[src/rtl/z_buffer_mem.sv]
// z_buffer_mem: depth-buffer storage responder for the rasteriser depth test.
// Holds DEPTH = X_RES*Y_RES depth words. After reset, or after a clear
// requested while idle, every word is set to all-ones (maximum depth). Once
// initialised, it serves one read or one write at a time.
//
// Ports:
//   clk_i, rst_i   clock, synchronous active-high reset
//   clear_i        re-initialise the array to all-ones (sampled only when idle)
//   buf_r_w        1 = read request, 0 = write request
//   buf_addr       word address; entry 0 lives at BASE_ADDR
//   buf_data_w     write data
//   buf_data_r     read data, valid while data_r_valid is high
//   data_r_ready   initiator read request / ready to take data
//   data_r_valid   read data valid
//   data_w_valid   write request valid
//   data_w_ready   one-cycle write-accepted pulse
//   init_done_o    array initialised, requests are being serviced
//   addr_err_o     one-cycle pulse for an out-of-range access
module z_buffer_mem #(
  parameter int                   Z_SIZE       = 8,
  parameter int                   X_RES        = 4,
  parameter int                   Y_RES        = 4,
  parameter int                   DEPTH        = X_RES * Y_RES,
  parameter int                   ADDR_SIZE    = 32,
  parameter logic [ADDR_SIZE-1:0] BASE_ADDR    = '0,
  parameter int                   READ_LATENCY = 2
) (
  input  logic                 clk_i,
  input  logic                 rst_i,
  input  logic                 clear_i,
  input  logic                 buf_r_w,
  input  logic [ADDR_SIZE-1:0] buf_addr,
  input  logic [Z_SIZE-1:0]    buf_data_w,
  output logic [Z_SIZE-1:0]    buf_data_r,
  input  logic                 data_r_ready,
  output logic                 data_r_valid,
  input  logic                 data_w_valid,
  output logic                 data_w_ready,
  output logic                 init_done_o,
  output logic                 addr_err_o
);

  localparam int IDX_W = (DEPTH > 1) ? $clog2(DEPTH) : 1;
  // Wide enough for READ_LATENCY-1 over the whole legal range 1..8.
  localparam int LAT_W = 4;

  typedef enum logic [2:0] {
    S_INIT,
    S_IDLE,
    S_WR_ACK,
    S_RD_WAIT,
    S_RD_RESP
  } state_t;

  state_t            state_reg, state_next;
  logic [IDX_W-1:0]  init_cnt_reg, init_cnt_next;
  logic [LAT_W-1:0]  lat_cnt_reg, lat_cnt_next;
  logic [IDX_W-1:0]  rd_idx_reg, rd_idx_next;
  logic              rd_ok_reg, rd_ok_next;
  logic [Z_SIZE-1:0] data_r_reg, data_r_next;
  logic              r_valid_reg, r_valid_next;
  logic              w_ready_reg, w_ready_next;
  logic              init_done_reg, init_done_next;
  logic              addr_err_reg, addr_err_next;

  logic [Z_SIZE-1:0] mem [DEPTH];
  logic              mem_we;
  logic [IDX_W-1:0]  mem_waddr;
  logic [Z_SIZE-1:0] mem_wdata;

  // Unsigned offset from BASE_ADDR; addresses below the base wrap to huge
  // values and therefore fall out of range as well.
  logic [ADDR_SIZE-1:0] idx;
  logic                 in_range;

  assign idx      = buf_addr - BASE_ADDR;
  assign in_range = (idx < ADDR_SIZE'(DEPTH));

  always_comb begin
    state_next     = state_reg;
    init_cnt_next  = init_cnt_reg;
    lat_cnt_next   = lat_cnt_reg;
    rd_idx_next    = rd_idx_reg;
    rd_ok_next     = rd_ok_reg;
    data_r_next    = data_r_reg;
    r_valid_next   = 1'b0;
    w_ready_next   = 1'b0;
    init_done_next = init_done_reg;
    addr_err_next  = 1'b0;
    mem_we         = 1'b0;
    mem_waddr      = init_cnt_reg;
    mem_wdata      = '1;

    case (state_reg)
      S_INIT: begin
        mem_we = 1'b1;
        if (init_cnt_reg == IDX_W'(DEPTH - 1)) begin
          init_done_next = 1'b1;
          state_next     = S_IDLE;
        end else begin
          init_cnt_next = init_cnt_reg + 1'b1;
        end
      end

      S_IDLE: begin
        if (clear_i) begin
          init_done_next = 1'b0;
          init_cnt_next  = '0;
          state_next     = S_INIT;
        end else if (data_w_valid && !buf_r_w) begin
          // Ready is registered, so it is high exactly while in WR_ACK.
          w_ready_next = 1'b1;
          state_next   = S_WR_ACK;
        end else if (data_r_ready && buf_r_w) begin
          rd_idx_next   = idx[IDX_W-1:0];
          rd_ok_next    = in_range;
          lat_cnt_next  = LAT_W'(READ_LATENCY - 1);
          addr_err_next = !in_range;
          state_next    = S_RD_WAIT;
        end
      end

      S_WR_ACK: begin
        // Commit whatever address/data is present during the ready cycle so
        // an initiator that steps its address on ready stays aligned.
        if (data_w_valid) begin
          if (in_range) begin
            mem_we    = 1'b1;
            mem_waddr = idx[IDX_W-1:0];
            mem_wdata = buf_data_w;
          end else begin
            addr_err_next = 1'b1;
          end
        end
        state_next = S_IDLE;
      end

      S_RD_WAIT: begin
        if (lat_cnt_reg == '0) begin
          data_r_next  = rd_ok_reg ? mem[rd_idx_reg] : '1;
          r_valid_next = 1'b1;
          state_next   = S_RD_RESP;
        end else begin
          lat_cnt_next = lat_cnt_reg - 1'b1;
        end
      end

      S_RD_RESP: begin
        // Either the handshake completes or the initiator has let go; in
        // both cases the response is retired after this cycle.
        r_valid_next = 1'b0;
        state_next   = S_IDLE;
      end

      default: begin
        state_next = S_INIT;
      end
    endcase
  end

  always_ff @(posedge clk_i) begin
    if (rst_i) begin
      state_reg     <= S_INIT;
      init_cnt_reg  <= '0;
      lat_cnt_reg   <= '0;
      rd_idx_reg    <= '0;
      rd_ok_reg     <= 1'b0;
      data_r_reg    <= '0;
      r_valid_reg   <= 1'b0;
      w_ready_reg   <= 1'b0;
      init_done_reg <= 1'b0;
      addr_err_reg  <= 1'b0;
    end else begin
      state_reg     <= state_next;
      init_cnt_reg  <= init_cnt_next;
      lat_cnt_reg   <= lat_cnt_next;
      rd_idx_reg    <= rd_idx_next;
      rd_ok_reg     <= rd_ok_next;
      data_r_reg    <= data_r_next;
      r_valid_reg   <= r_valid_next;
      w_ready_reg   <= w_ready_next;
      init_done_reg <= init_done_next;
      addr_err_reg  <= addr_err_next;
    end
  end

  // Storage has no reset of its own; INIT fills it after every reset.
  always_ff @(posedge clk_i) begin
    if (mem_we && !rst_i) begin
      mem[mem_waddr] <= mem_wdata;
    end
  end

  assign buf_data_r   = data_r_reg;
  assign data_r_valid = r_valid_reg;
  assign data_w_ready = w_ready_reg;
  assign init_done_o  = init_done_reg;
  assign addr_err_o   = addr_err_reg;

endmodule

[config.mk]
export PLATFORM = ihp-sg13g2
export DESIGN_NAME = z_buffer_mem
export DESIGN_NICKNAME = d
export VERILOG_FILES = /design/src/rtl/z_buffer_mem.sv
export SDC_FILE = /design/constraint.sdc
export NUM_CORES = 1
export LEC_CHECK = 0
export BUFFER_PORTS_ARGS = -buffer_cell sg13g2_buf_2
export CAP_MARGIN = 5
export CORE_MARGIN = 20
export CORE_UTILIZATION = 55
export DETAILED_ROUTE_END_ITERATION = 7
export GPL_TIMING_DRIVEN = 0
export PLACE_DENSITY_LB_ADDON = 0.05
export SLEW_MARGIN = 20
export SYNTH_ARGS = -nofsm -noshare
export SYNTH_HDL_FRONTEND = slang
export SYNTH_SLANG_ARGS = --single-unit
[constraint.sdc]
create_clock -name clk_i -period 2.5 [get_ports clk_i]
set_input_delay 0.375 -clock clk_i [delete_from_list [all_inputs] [get_ports clk_i]]
set_output_delay 0.375 -clock clk_i [all_outputs]
set_load 0.005 [all_outputs]
==> results.toml, run 1 <==
[critical_path]
start_kind = "register"
arrival_ns = 2.10
crit_required_ns = 2.75
rr_worst_depth = 11
cp-end-kind = "register"
worstPathMaxFanout = 8
critical_path_class = "register to register"

[detailed_routing]
routed_wl_mm = 26.79
vias_per_cell = 5.944
wl_per_cell_um = 30.65
antenna_left = 0
drt-initial-drc-count = 262
drt_pre_antenna_iters = 4
drcViolationCount = 0
vias = 5195

[global_route]
grt_max_degree = 17
grt.overflow.total = 0
grt_pass1_wl_mm = 41.21
grt_pass1_vias = 5644
track_usage_pct = 9.271
antenna_found_initial = 0

[status]
violations = "fanout limit"
status = "complete, but fails checks"

[worst_hold_path]
hold_depth = 3
hold_class = "primary input to register"

[finish]
antenna_cells = 0
top_register = "mem"
num-nets-final = 922
largest_reg_flops = 128
final_layout_size_suffix_gt1_share_pct = 17.28
final_cell_mix = "dfrbpq_1 (160), tiehi (160), mux2_1 (143)"
areaGrowthSynthToFinish_pct = 23.68
final_util_pct = 70.53

[synthesis]
ys_warn_count = 1
synth.top_cell.area_share_pct = 55.49
synth_area_leaders = "dfrbpq_1 (55%), mux2_1 (18%), mux4_1 (8.6%)"
ys_ff_latch = 160
synth_area_per_cell_sq_um = 24.15
syn_inst = 585
ys_seq_area_share_pct = 55.49
ys_types = 29
yosys.area.top_type = "dfrbpq_1"
synth_ff_type = "dfrbpq_1"
syn_area_sq_mm = 0.01413

[floorplanning]
die_h_um = 200.3
die_area_sq_mm = 0.04011
taps = 0
pin_count = 58
num_rows = 41
core_sq_mm = 0.02477
die_w_um = 200.3
start_util_pct = 57.03

[timing]
fmax_ghz = 0.5411
rsz0062_at_grt = "no"
fin_crit_ns = 1.848
drv_fanout = 1
worst_slack_ns = 0.6520
finalCritPeriodShare_pct = 73.92
slew_headroom_pct = 79.60
worst_slew_pin_slew_ns = 0.5115
setup_tns_ns = 0
maxSlewViolCount = 0
setup_viol = 0
skew_ns = 0.004685
hold_violations = 0

[power_and_ir_drop]
leakagePower_nw = 582.0
power_mw = 6.854
combPwrFrac_pct = 4.5
pwr-share-seq_pct = 55.5
internal_power_mw = 5.805
p_clk_share_pct = 40.1
sw_frac_of_total_pct = 15.29
peakVddDrop_v = 0.005354
switchingPower_mw = 1.048
power_density_mw_per_mm2 = 392.3

[place]
portBuffers = 55
routabilityCongestion = 0.4859
place_ws_ns = 0.2729
hpwl_mm = 20.02

[cts]
cts-root-buf = "buf_8"
htreeDepth = 5
cts_buffers = 49
cts_max_path_buffers = 3
clock-sinks = 160
path_clk_slew_ns = 0.03
clk_latency_ns = 0.37
cts_hold_buf = 0
cts_setup_buffers = 0
cts_tree = "built"
postCtsResizedCells = 0

[flow_run]
max_cap_violations = 0
## through the flow
stage | hold WS (ns) | instances | instance area [sq um]
6_report | 0.2341 | 874 | 17470
4_1_cts | 0.2097 | 874 | 17470
2_1_floorplan | 0.2551 | 744 | 15280
3_3_place_gp | 0.2731 | 799 | 15780
5_1_grt | 0.2193 | 874 | 17470
3_5_place_dp | 0.2885 | 825 | 15970
## cell usage after synthesis (11+ instances only)
library cell / number
nor4_1: 12
nand2_1: 12
buf_2: 11
nor2b_1: 12
mux4_1: 32
dfrbpq_1: 160
buf_4: 26
buf_1: 23
nor2_1: 47
a22oi_1: 19
mux2_1: 143
nand3b_1: 12
a21oi_1: 13
## kinds of logic (layout without fill, tap and decap cells)
| group | after synthesis | in the layout | share of synthesized area, % |
|---|---|---|---|
| other cells | 1 | 160 | 0.05138 |
| flops | 160 | 160 | 55.49 |
| buf+inv | 67 | 197 | 4.958 |
| compound gates | 42 | 42 | 3.000 |
| simple gates | 140 | 140 | 9.505 |
| mux | 175 | 175 | 27.00 |
## final timing paths
kind	from	end	slack [ns]
max	state_reg[0]$_SDFFE_PP0P_	mem[0][2]$_DFFE_PP_	0.65
max reg2reg	state_reg[0]$_SDFFE_PP0P_	mem[0][2]$_DFFE_PP_	0.65
min reg2reg	lat_cnt_reg[3]$_SDFFE_PP0P_	lat_cnt_reg[3]$_SDFFE_PP0P_	0.29
min	buf_addr[3]	register	0.23
## worst max-delay path: stages, from the launching register on
cell      delay [ns]
dfrbpq_1        0.16
buf_4           0.07
buf_1           0.12
nor2b_1         0.16
and2_1          0.12
buf_1           0.10
buf_1           0.23
nand3b_1        0.14
buf_2           0.14
buf_4           0.10
buf_1           0.19
mux2_1          0.17
## power groups by stage
stage	sequential, mW	combinational, mW	clock (mW)
global placement	3.82	0.289	0
detailed placement	3.83	0.298	0
floorplan	3.80	0.230	0
CTS	3.80	0.302	2.76
finish	3.80	0.305	2.75
global route	3.82	0.335	2.88
## layout make-up
cell class,count,area (sq um)
inverters,6,32.66
clock buffers,49,1504
multi-input cells,357,5581
repair buffers,81,687.7
plain buffers,61,667.7
tie cells,160,1161
fillers,1069,7299
flip-flops and latches,160,7838
## routing by layer
layer	up-vias	global-route usage, %	wire [um]
Metal4	0	0.04455	440
Metal3	84	14.75	11930
Metal5	-	0	0
Metal1	2695	-	-
Metal2	2416	23.20	14420
No activity file was read; power rests on OpenSTA's default activity.
==> run 2, diff against run 1 <==
--- a/config.mk
+++ b/config.mk
@@ -5,6 +5,7 @@
 export SDC_FILE = /design/constraint.sdc
 export NUM_CORES = 1
 export LEC_CHECK = 0
+export ABC_AREA = 1
 export BUFFER_PORTS_ARGS = -buffer_cell sg13g2_buf_2
 export CAP_MARGIN = 5
 export CORE_MARGIN = 20
==> constraint.sdc (replaced) <==
create_clock -name clk_i -period 1.68 [get_ports clk_i]
set_input_delay 0.252 -clock clk_i [delete_from_list [all_inputs] [get_ports clk_i]]
set_output_delay 0.252 -clock clk_i [all_outputs]
set_load 0.005 [all_outputs]
==> run 2 against run 1 <==
Compared with the run above: the run still ends with fanout limit unresolved; worst hold slack worse by 0.15 ns; clock skew hardly changed; die area is 10% higher; power is 62% higher; worst setup slack worse by 0.62 ns; clock-buffer cell count stayed put; critical path type unchanged; highest routed layer is now Metal5.
==> results.toml, run 2 <==
[status]
violations = "fanout limit"
status = "complete, but fails checks"

[power_and_ir_drop]
leakagePower_nw = 629.7
power_density_mw_per_mm2 = 532.6
internal_power_mw = 9.189
sw_frac_of_total_pct = 17.34
p_clk_share_pct = 37.0
pwr-share-seq_pct = 54.4
switchingPower_mw = 1.928
combPwrFrac_pct = 8.6
peakVddDrop_v = 0.02737

[cts]
path_clk_slew_ns = 0.03
cts_tree = "built"
cts_max_path_buffers = 3
htreeDepth = 5
clock-sinks = 160
cts_buffers = 49
cts-root-buf = "buf_8"
clk_latency_ns = 0.37

[synthesis]
syn_inst = 1058
synth_mux_area_share_pct = 0
yosysMostFrequentCell = "nand2_1"
yosys.area.top_type = "dfrbpq_1"
ys_seq_area_share_pct = 49.09
ys_ff_latch = 160
yosys.area_share.simple_pct = 37.23
syn_area_sq_mm = 0.01597
synth-xor-area-share_pct = 0
synth_common_cells = "nand2_1 (283), nand3_1 (218), dfrbpq_1 (160)"
ys_warn_count = 1
synth_comb_area_leader = "simple AND/OR/NAND/NOR gates"
synth_compound_area_share_pct = 4.874
synth_area_leaders = "dfrbpq_1 (49%), nand2_1 (13%), nand3_1 (12%)"
ys_types = 26
synth_ff_type = "dfrbpq_1"
synth.top_cell.area_share_pct = 49.09
synth_area_per_cell_sq_um = 15.09

[detailed_routing]
drt_pre_antenna_iters = 5
routed_wl_mm = 40.98
vias = 8231
wl_per_cell_um = 28.92
antenna_left = 0
vias_per_cell = 5.809
drt-initial-drc-count = 528
drcViolationCount = 0

[floorplanning]
die_w_um = 210.4
die_area_sq_mm = 0.04426
die_h_um = 210.4
start_util_pct = 56.50
core_sq_mm = 0.02826
num_rows = 44
taps = 0
pin_count = 58

[place]
dp.cells = 1341
portBuffers = 56
hpwl_mm = 30.33
place_ws_ns = -0.7606
placed_area_sq_mm = 0.01812
routabilityCongestion = 0.5240

[finish]
top_register = "mem"
antenna_cells = 0
instances_no_fill = 1417
n_fill_cell = 1275
layout_commonest_cell = "nand2_1"
areaGrowthSynthToFinish_pct = 30.72
final_layout_size_suffix_gt1_share_pct = 20.40
num-nets-final = 1465
final_cell_area_sq_mm = 0.02087
final_cell_mix = "nand2_1 (275), nand3_1 (218), tiehi (160)"
largest_reg_flops = 128

[timing]
worst_slew_pin_slew_ns = 0.2984
setup_viol = 0
hold_violations = 0
drv_fanout = 1
fmax_ghz = 0.6059
slew_headroom_pct = 88.10
worst_slack_ns = 0.02969
rsz0062_at_grt = "yes"
fin_crit_ns = 1.650
skew_ns = 0.004549
finalCritPeriodShare_pct = 98.23
maxSlewViolCount = 0

[worst_hold_path]
hold_class = "primary input to register"
hold_depth = 3

[global_route]
grt_pass1_vias = 8250
antenna_found_initial = 0
grt_pass1_wl_mm = 59.21
track_usage_pct = 12.02
grt_max_degree = 17
grt.overflow.total = 0

[critical_path]
rr_worst_depth = 14
critical_path_class = "register to register"
start_kind = "register"
arrival_ns = 1.90
rrSetupSlack_ns = 0.03
worstPathMaxFanout = 8
cp-end-kind = "register"
crit_required_ns = 1.93

[flow_run]
max_cap_violations = 0
[run 2: power by group through the flow]
stage,registers [mW],logic [mW],clock network (mW)
5_1_grt,6.08,1.04,4.32
6_report,6.04,0.955,4.12
3_3_place_gp,6.06,0.761,0
2_1_floorplan,6.01,0.618,0
4_1_cts,6.04,0.845,4.12
3_5_place_dp,6.07,0.804,0
[run 2: logic make-up after synthesis]
family                 after synthesis
DFF                                160
and+or+nand+nor                    702
other                                1
buffers and inverters              114
AOI/OAI and AO/OA                   81
[run 2: layout make-up]
| cell class | instances | area, sq um | share of cell area (%) |
|---|---|---|---|
| inverter | 34 | 201.4 | 0.9648 |
| buffer | 75 | 1210 | 5.797 |
| clock buffer | 49 | 1504 | 7.206 |
| multi-input combinational | 783 | 6775 | 32.46 |
| sequential | 160 | 7842 | 37.57 |
| tie | 160 | 1161 | 5.563 |
| timing repair buffer | 156 | 2181 | 10.45 |
[run 2: worst paths after layout]
check | startpoint | endpoint
worst max-delay path | state_reg[1]$_SDFFE_PP0P_ | mem[8][2]$_DFFE_PP_
worst min-delay path | buf_addr[0] | rd_idx_reg[0]$_SDFFE_PP0P_
worst max register to register | state_reg[1]$_SDFFE_PP0P_ | mem[8][2]$_DFFE_PP_
worst min register to register | lat_cnt_reg[3]$_SDFFE_PP0P_ | lat_cnt_reg[3]$_SDFFE_PP0P_
[run 2: what timing repair did]
item,CTS,global route
setup endpoints to repair,136,134
pin swaps,9,61
hold endpoints to repair,1,0
setup buffers,4,28
gates resized for setup,88,82
hold buffers,1,0
gates cloned,0,0
[run 2: stage by stage]
step | setup TNS, ns | hold slack, ns | total power [mW] | util [%]
floorplan | 0 | 0.2619 | 6.628 | -
global placement | -8.622 | 0.2723 | 6.823 | 62.38
detailed placement | -88.03 | 0.2762 | 6.878 | 64.13
CTS | -0.0007363 | 0.07565 | 11.00 | 70.77
global route | -1.328 | 0.06754 | 11.43 | 73.86
finish | 0 | 0.07955 | 11.12 | 73.86
[run 2: worst max-delay path, cell delays in order (launching register included)]
cell and delay, ns:
dfrbpq_2 0.20, inv_4 0.03, nor4_2 0.25, nand2_2 0.11, buf_8 0.10, buf_16 0.08
a21oi_2 0.10, nand2_2 0.08, buf_2 0.09, nor2b_2 0.08, buf_8 0.12, buf_16 0.08
buf_16 0.07, nand3_1 0.08, nand2_1 0.05
[run 2: routing by layer]
metal   global-route usage (%)  wire length (um)  vias to the layer above
Metal1                       -                 -                     4136
Metal2                   26.86             19070                     3748
Metal3                   20.83             19160                      335
Metal4                  0.9249              2587                       12
Metal5                  0.1485               160                        -
==> run 3, diff against run 2 <==
--- a/config.mk
+++ b/config.mk
@@ -10,6 +10,7 @@
 export CAP_MARGIN = 5
 export CORE_MARGIN = 20
 export CORE_UTILIZATION = 55
+export CTS_BUF_LIST = sg13g2_buf_8
 export DETAILED_ROUTE_END_ITERATION = 7
 export GPL_TIMING_DRIVEN = 0
 export PLACE_DENSITY_LB_ADDON = 0.05
==> run 3 against run 2 <==
Compared with the run above: largest cell class unchanged; combinational power is 6.9% lower; highest routed layer unchanged; worst hold slack lost 0.014 ns; critical endpoint is now mem[12][1]$_DFFE_PP_; the flow still finishes with violations (fanout limit); utilization is 3.0 points lower; power fell by 7.8%; clock-buffer cell count stayed put; global-route usage about the same.
==> results.toml, run 3 (synthesis results as in run 2) <==
[global_route]
grt_busiest_layer = "Metal2"
track_usage_pct = 12.01
grt_max_degree = 17
antenna_found_initial = 0
grt_pass1_vias = 8211
use_metal3_pct = 21.02
grt_util_metal4_pct = 0.4774
grtUsagemetal2_pct = 27.22
grt.overflow.total = 0
grt_pass1_wl_mm = 59.08

[cts]
clock-sinks = 160
cts-root-buf = "buf_8"
htreeDepth = 5
clk_latency_ns = 0.31
path_clk_slew_ns = 0.03
cts_max_path_buffers = 3
cts_buffers = 49
cts_tree = "built"

[timing]
slew_headroom_pct = 88.29
hold_slack_ns = 0.06592
setup_viol = 0
hold_violations = 0
drv_fanout = 1
rsz0062_at_grt = "yes"
fin_crit_ns = 1.631
maxSlewViolCount = 0
fmax_ghz = 0.6132
skew_ns = 0.006291
worst_slew_pin_slew_ns = 0.2936
finalCritPeriodShare_pct = 97.07

[power_and_ir_drop]
p_clk_share_pct = 32.4
pwr-share-seq_pct = 58.9
combPwrFrac_pct = 8.7
peakVddDrop_v = 0.01540
leakagePower_nw = 651.2
sw_frac_of_total_pct = 17.56
internal_power_mw = 8.450
power_density_mw_per_mm2 = 511.8
switchingPower_mw = 1.800
power_mw = 10.25

[floorplanning]
taps = 0
core_sq_mm = 0.02826
pin_count = 58
die_h_um = 210.4
die_area_sq_mm = 0.04426
num_rows = 44
start_util_pct = 56.50
die_w_um = 210.4

[detailed_routing]
drt-initial-drc-count = 523
wl_metal3_mm = 19.12
metal2_length_mm = 18.24
wl_per_cell_um = 28.61
vias = 8094
drt_pre_antenna_iters = 5
drcViolationCount = 0
antenna_left = 0
routed_wl_mm = 39.99
vias_per_cell = 5.790
routed-wl-metal4_mm = 2.592

[worst_hold_path]
hold_depth = 2
holdPathEnd = "init_cnt_reg[3]$_SDFFE_PP0P_"
hold_start = "rst_i"
hold_class = "primary input to register"

[critical_path]
rr_startpoint = "state_reg[1]$_SDFFE_PP0P_"
rrSetupSlack_ns = 0.05
worstPathMaxFanout = 8
crit_start = "state_reg[1]$_SDFFE_PP0P_"
crit_required_ns = 1.87
rr_worst_depth = 14
r2r_end = "mem[12][1]$_DFFE_PP_"
arrival_ns = 1.82
start_kind = "register"
cp-end-kind = "register"
critical_path_class = "register to register"

[finish]
num-nets-final = 1446
largest_reg_flops = 128
final_layout_size_suffix_gt1_share_pct = 19.74
final_cell_mix = "nand2_1 (282), nand3_1 (218), tiehi (160)"
antenna_cells = 0
final_util_pct = 70.87
top_register = "mem"
multiInputGateArea_sq_mm = 0.006750
n_fill_cell = 1373
areaGrowthSynthToFinish_pct = 25.43
layout_commonest_cell = "nand2_1"
seqCellArea_sq_mm = 0.007842

[flow_run]
max_cap_violations = 0

[status]
violations = "fanout limit"
status = "complete, but fails checks"

[place]
routabilityCongestion = 0.5240
portBuffers = 56
hpwl_mm = 30.33
run 3: cell count changes in the layout (fill, tap and decap cells not counted):
cell / before / now
nand2_2: 41 / 34
buf_4: 21 / 22
buf_1: 65 / 53
nand2_1: 275 / 282
buf_16: 30 / 6
buf_2: 76 / 79
dlygate4sd3_1: 1 / 0
buf_8: 87 / 101
run 3: repair_timing:
item / 4_1_cts / 5_1_grt
hold buffers: 0 / 0
hold endpoints to repair: 0 / 0
gates resized for setup: 83 / 67
setup buffers: 3 / 12
pin swaps: 8 / 41
endpoints found under the setup margin: 136 / 134
run 3: worst max-delay path, cell delays in order, from the launching register on:
cell,delay [ns]
dfrbpq_2,0.20
inv_4,0.03
nor4_2,0.25
nand2_2,0.11
buf_8,0.10
buf_16,0.08
nand2_2,0.03
o21ai_1,0.08
buf_1,0.09
nor2_2,0.08
buf_8,0.12
buf_8,0.08
buf_8,0.08
nand3_1,0.12
nand2_1,0.05
run 3: layer usage:
metal	vias up	share of wire, %
Metal5	-	0.12
Metal4	4	6.5
Metal3	359	48
Metal2	3631	46
Metal1	4100	-
run 3: worst max-delay path by stage:
stage                           endpoint  cells past startpoint
global route        mem[12][1]$_DFFE_PP_                     14
floorplan           mem[11][2]$_DFFE_PP_                     14
CTS                  mem[3][1]$_DFFE_PP_                     14
detailed placement   mem[2][5]$_DFFE_PP_                     18
finish              mem[12][1]$_DFFE_PP_                     14
global placement     mem[7][2]$_DFFE_PP_                     14
run 3: area by class of cell:
type / count / share of cell area, %
plain buffers: 75 / 5.517
repair buffers: 137 / 9.059
inverters: 34 / 1.006
clock buffers: 49 / 5.770
tie cells: 160 / 5.798
flip-flops and latches: 160 / 39.15
multi-input cells: 783 / 33.70
run 3: metrics by stage:
step / instances / TNS (ns) / setup WS, ns / area [sq um]
floorplan: 1217 / 0 / 0.3051 / 17120
global placement: 1273 / -8.622 / -0.1743 / 17630
detailed placement: 1341 / -88.03 / -0.7606 / 18120
CTS: 1393 / 0 / 0.0004481 / 19590
global route: 1398 / -0.05963 / -0.01540 / 20030
finish: 1398 / 0 / 0.04917 / 20030
run 3: power groups by stage:
| stage | Sequential [mW] | Clock [mW] | Combinational [mW] |
|---|---|---|---|
| floorplan | 6.01 | 0 | 0.618 |
| global placement | 6.06 | 0 | 0.761 |
| detailed placement | 6.07 | 0 | 0.804 |
| CTS | 6.04 | 3.31 | 0.837 |
| global route | 6.07 | 3.51 | 0.980 |
| finish | 6.04 | 3.32 | 0.889 |
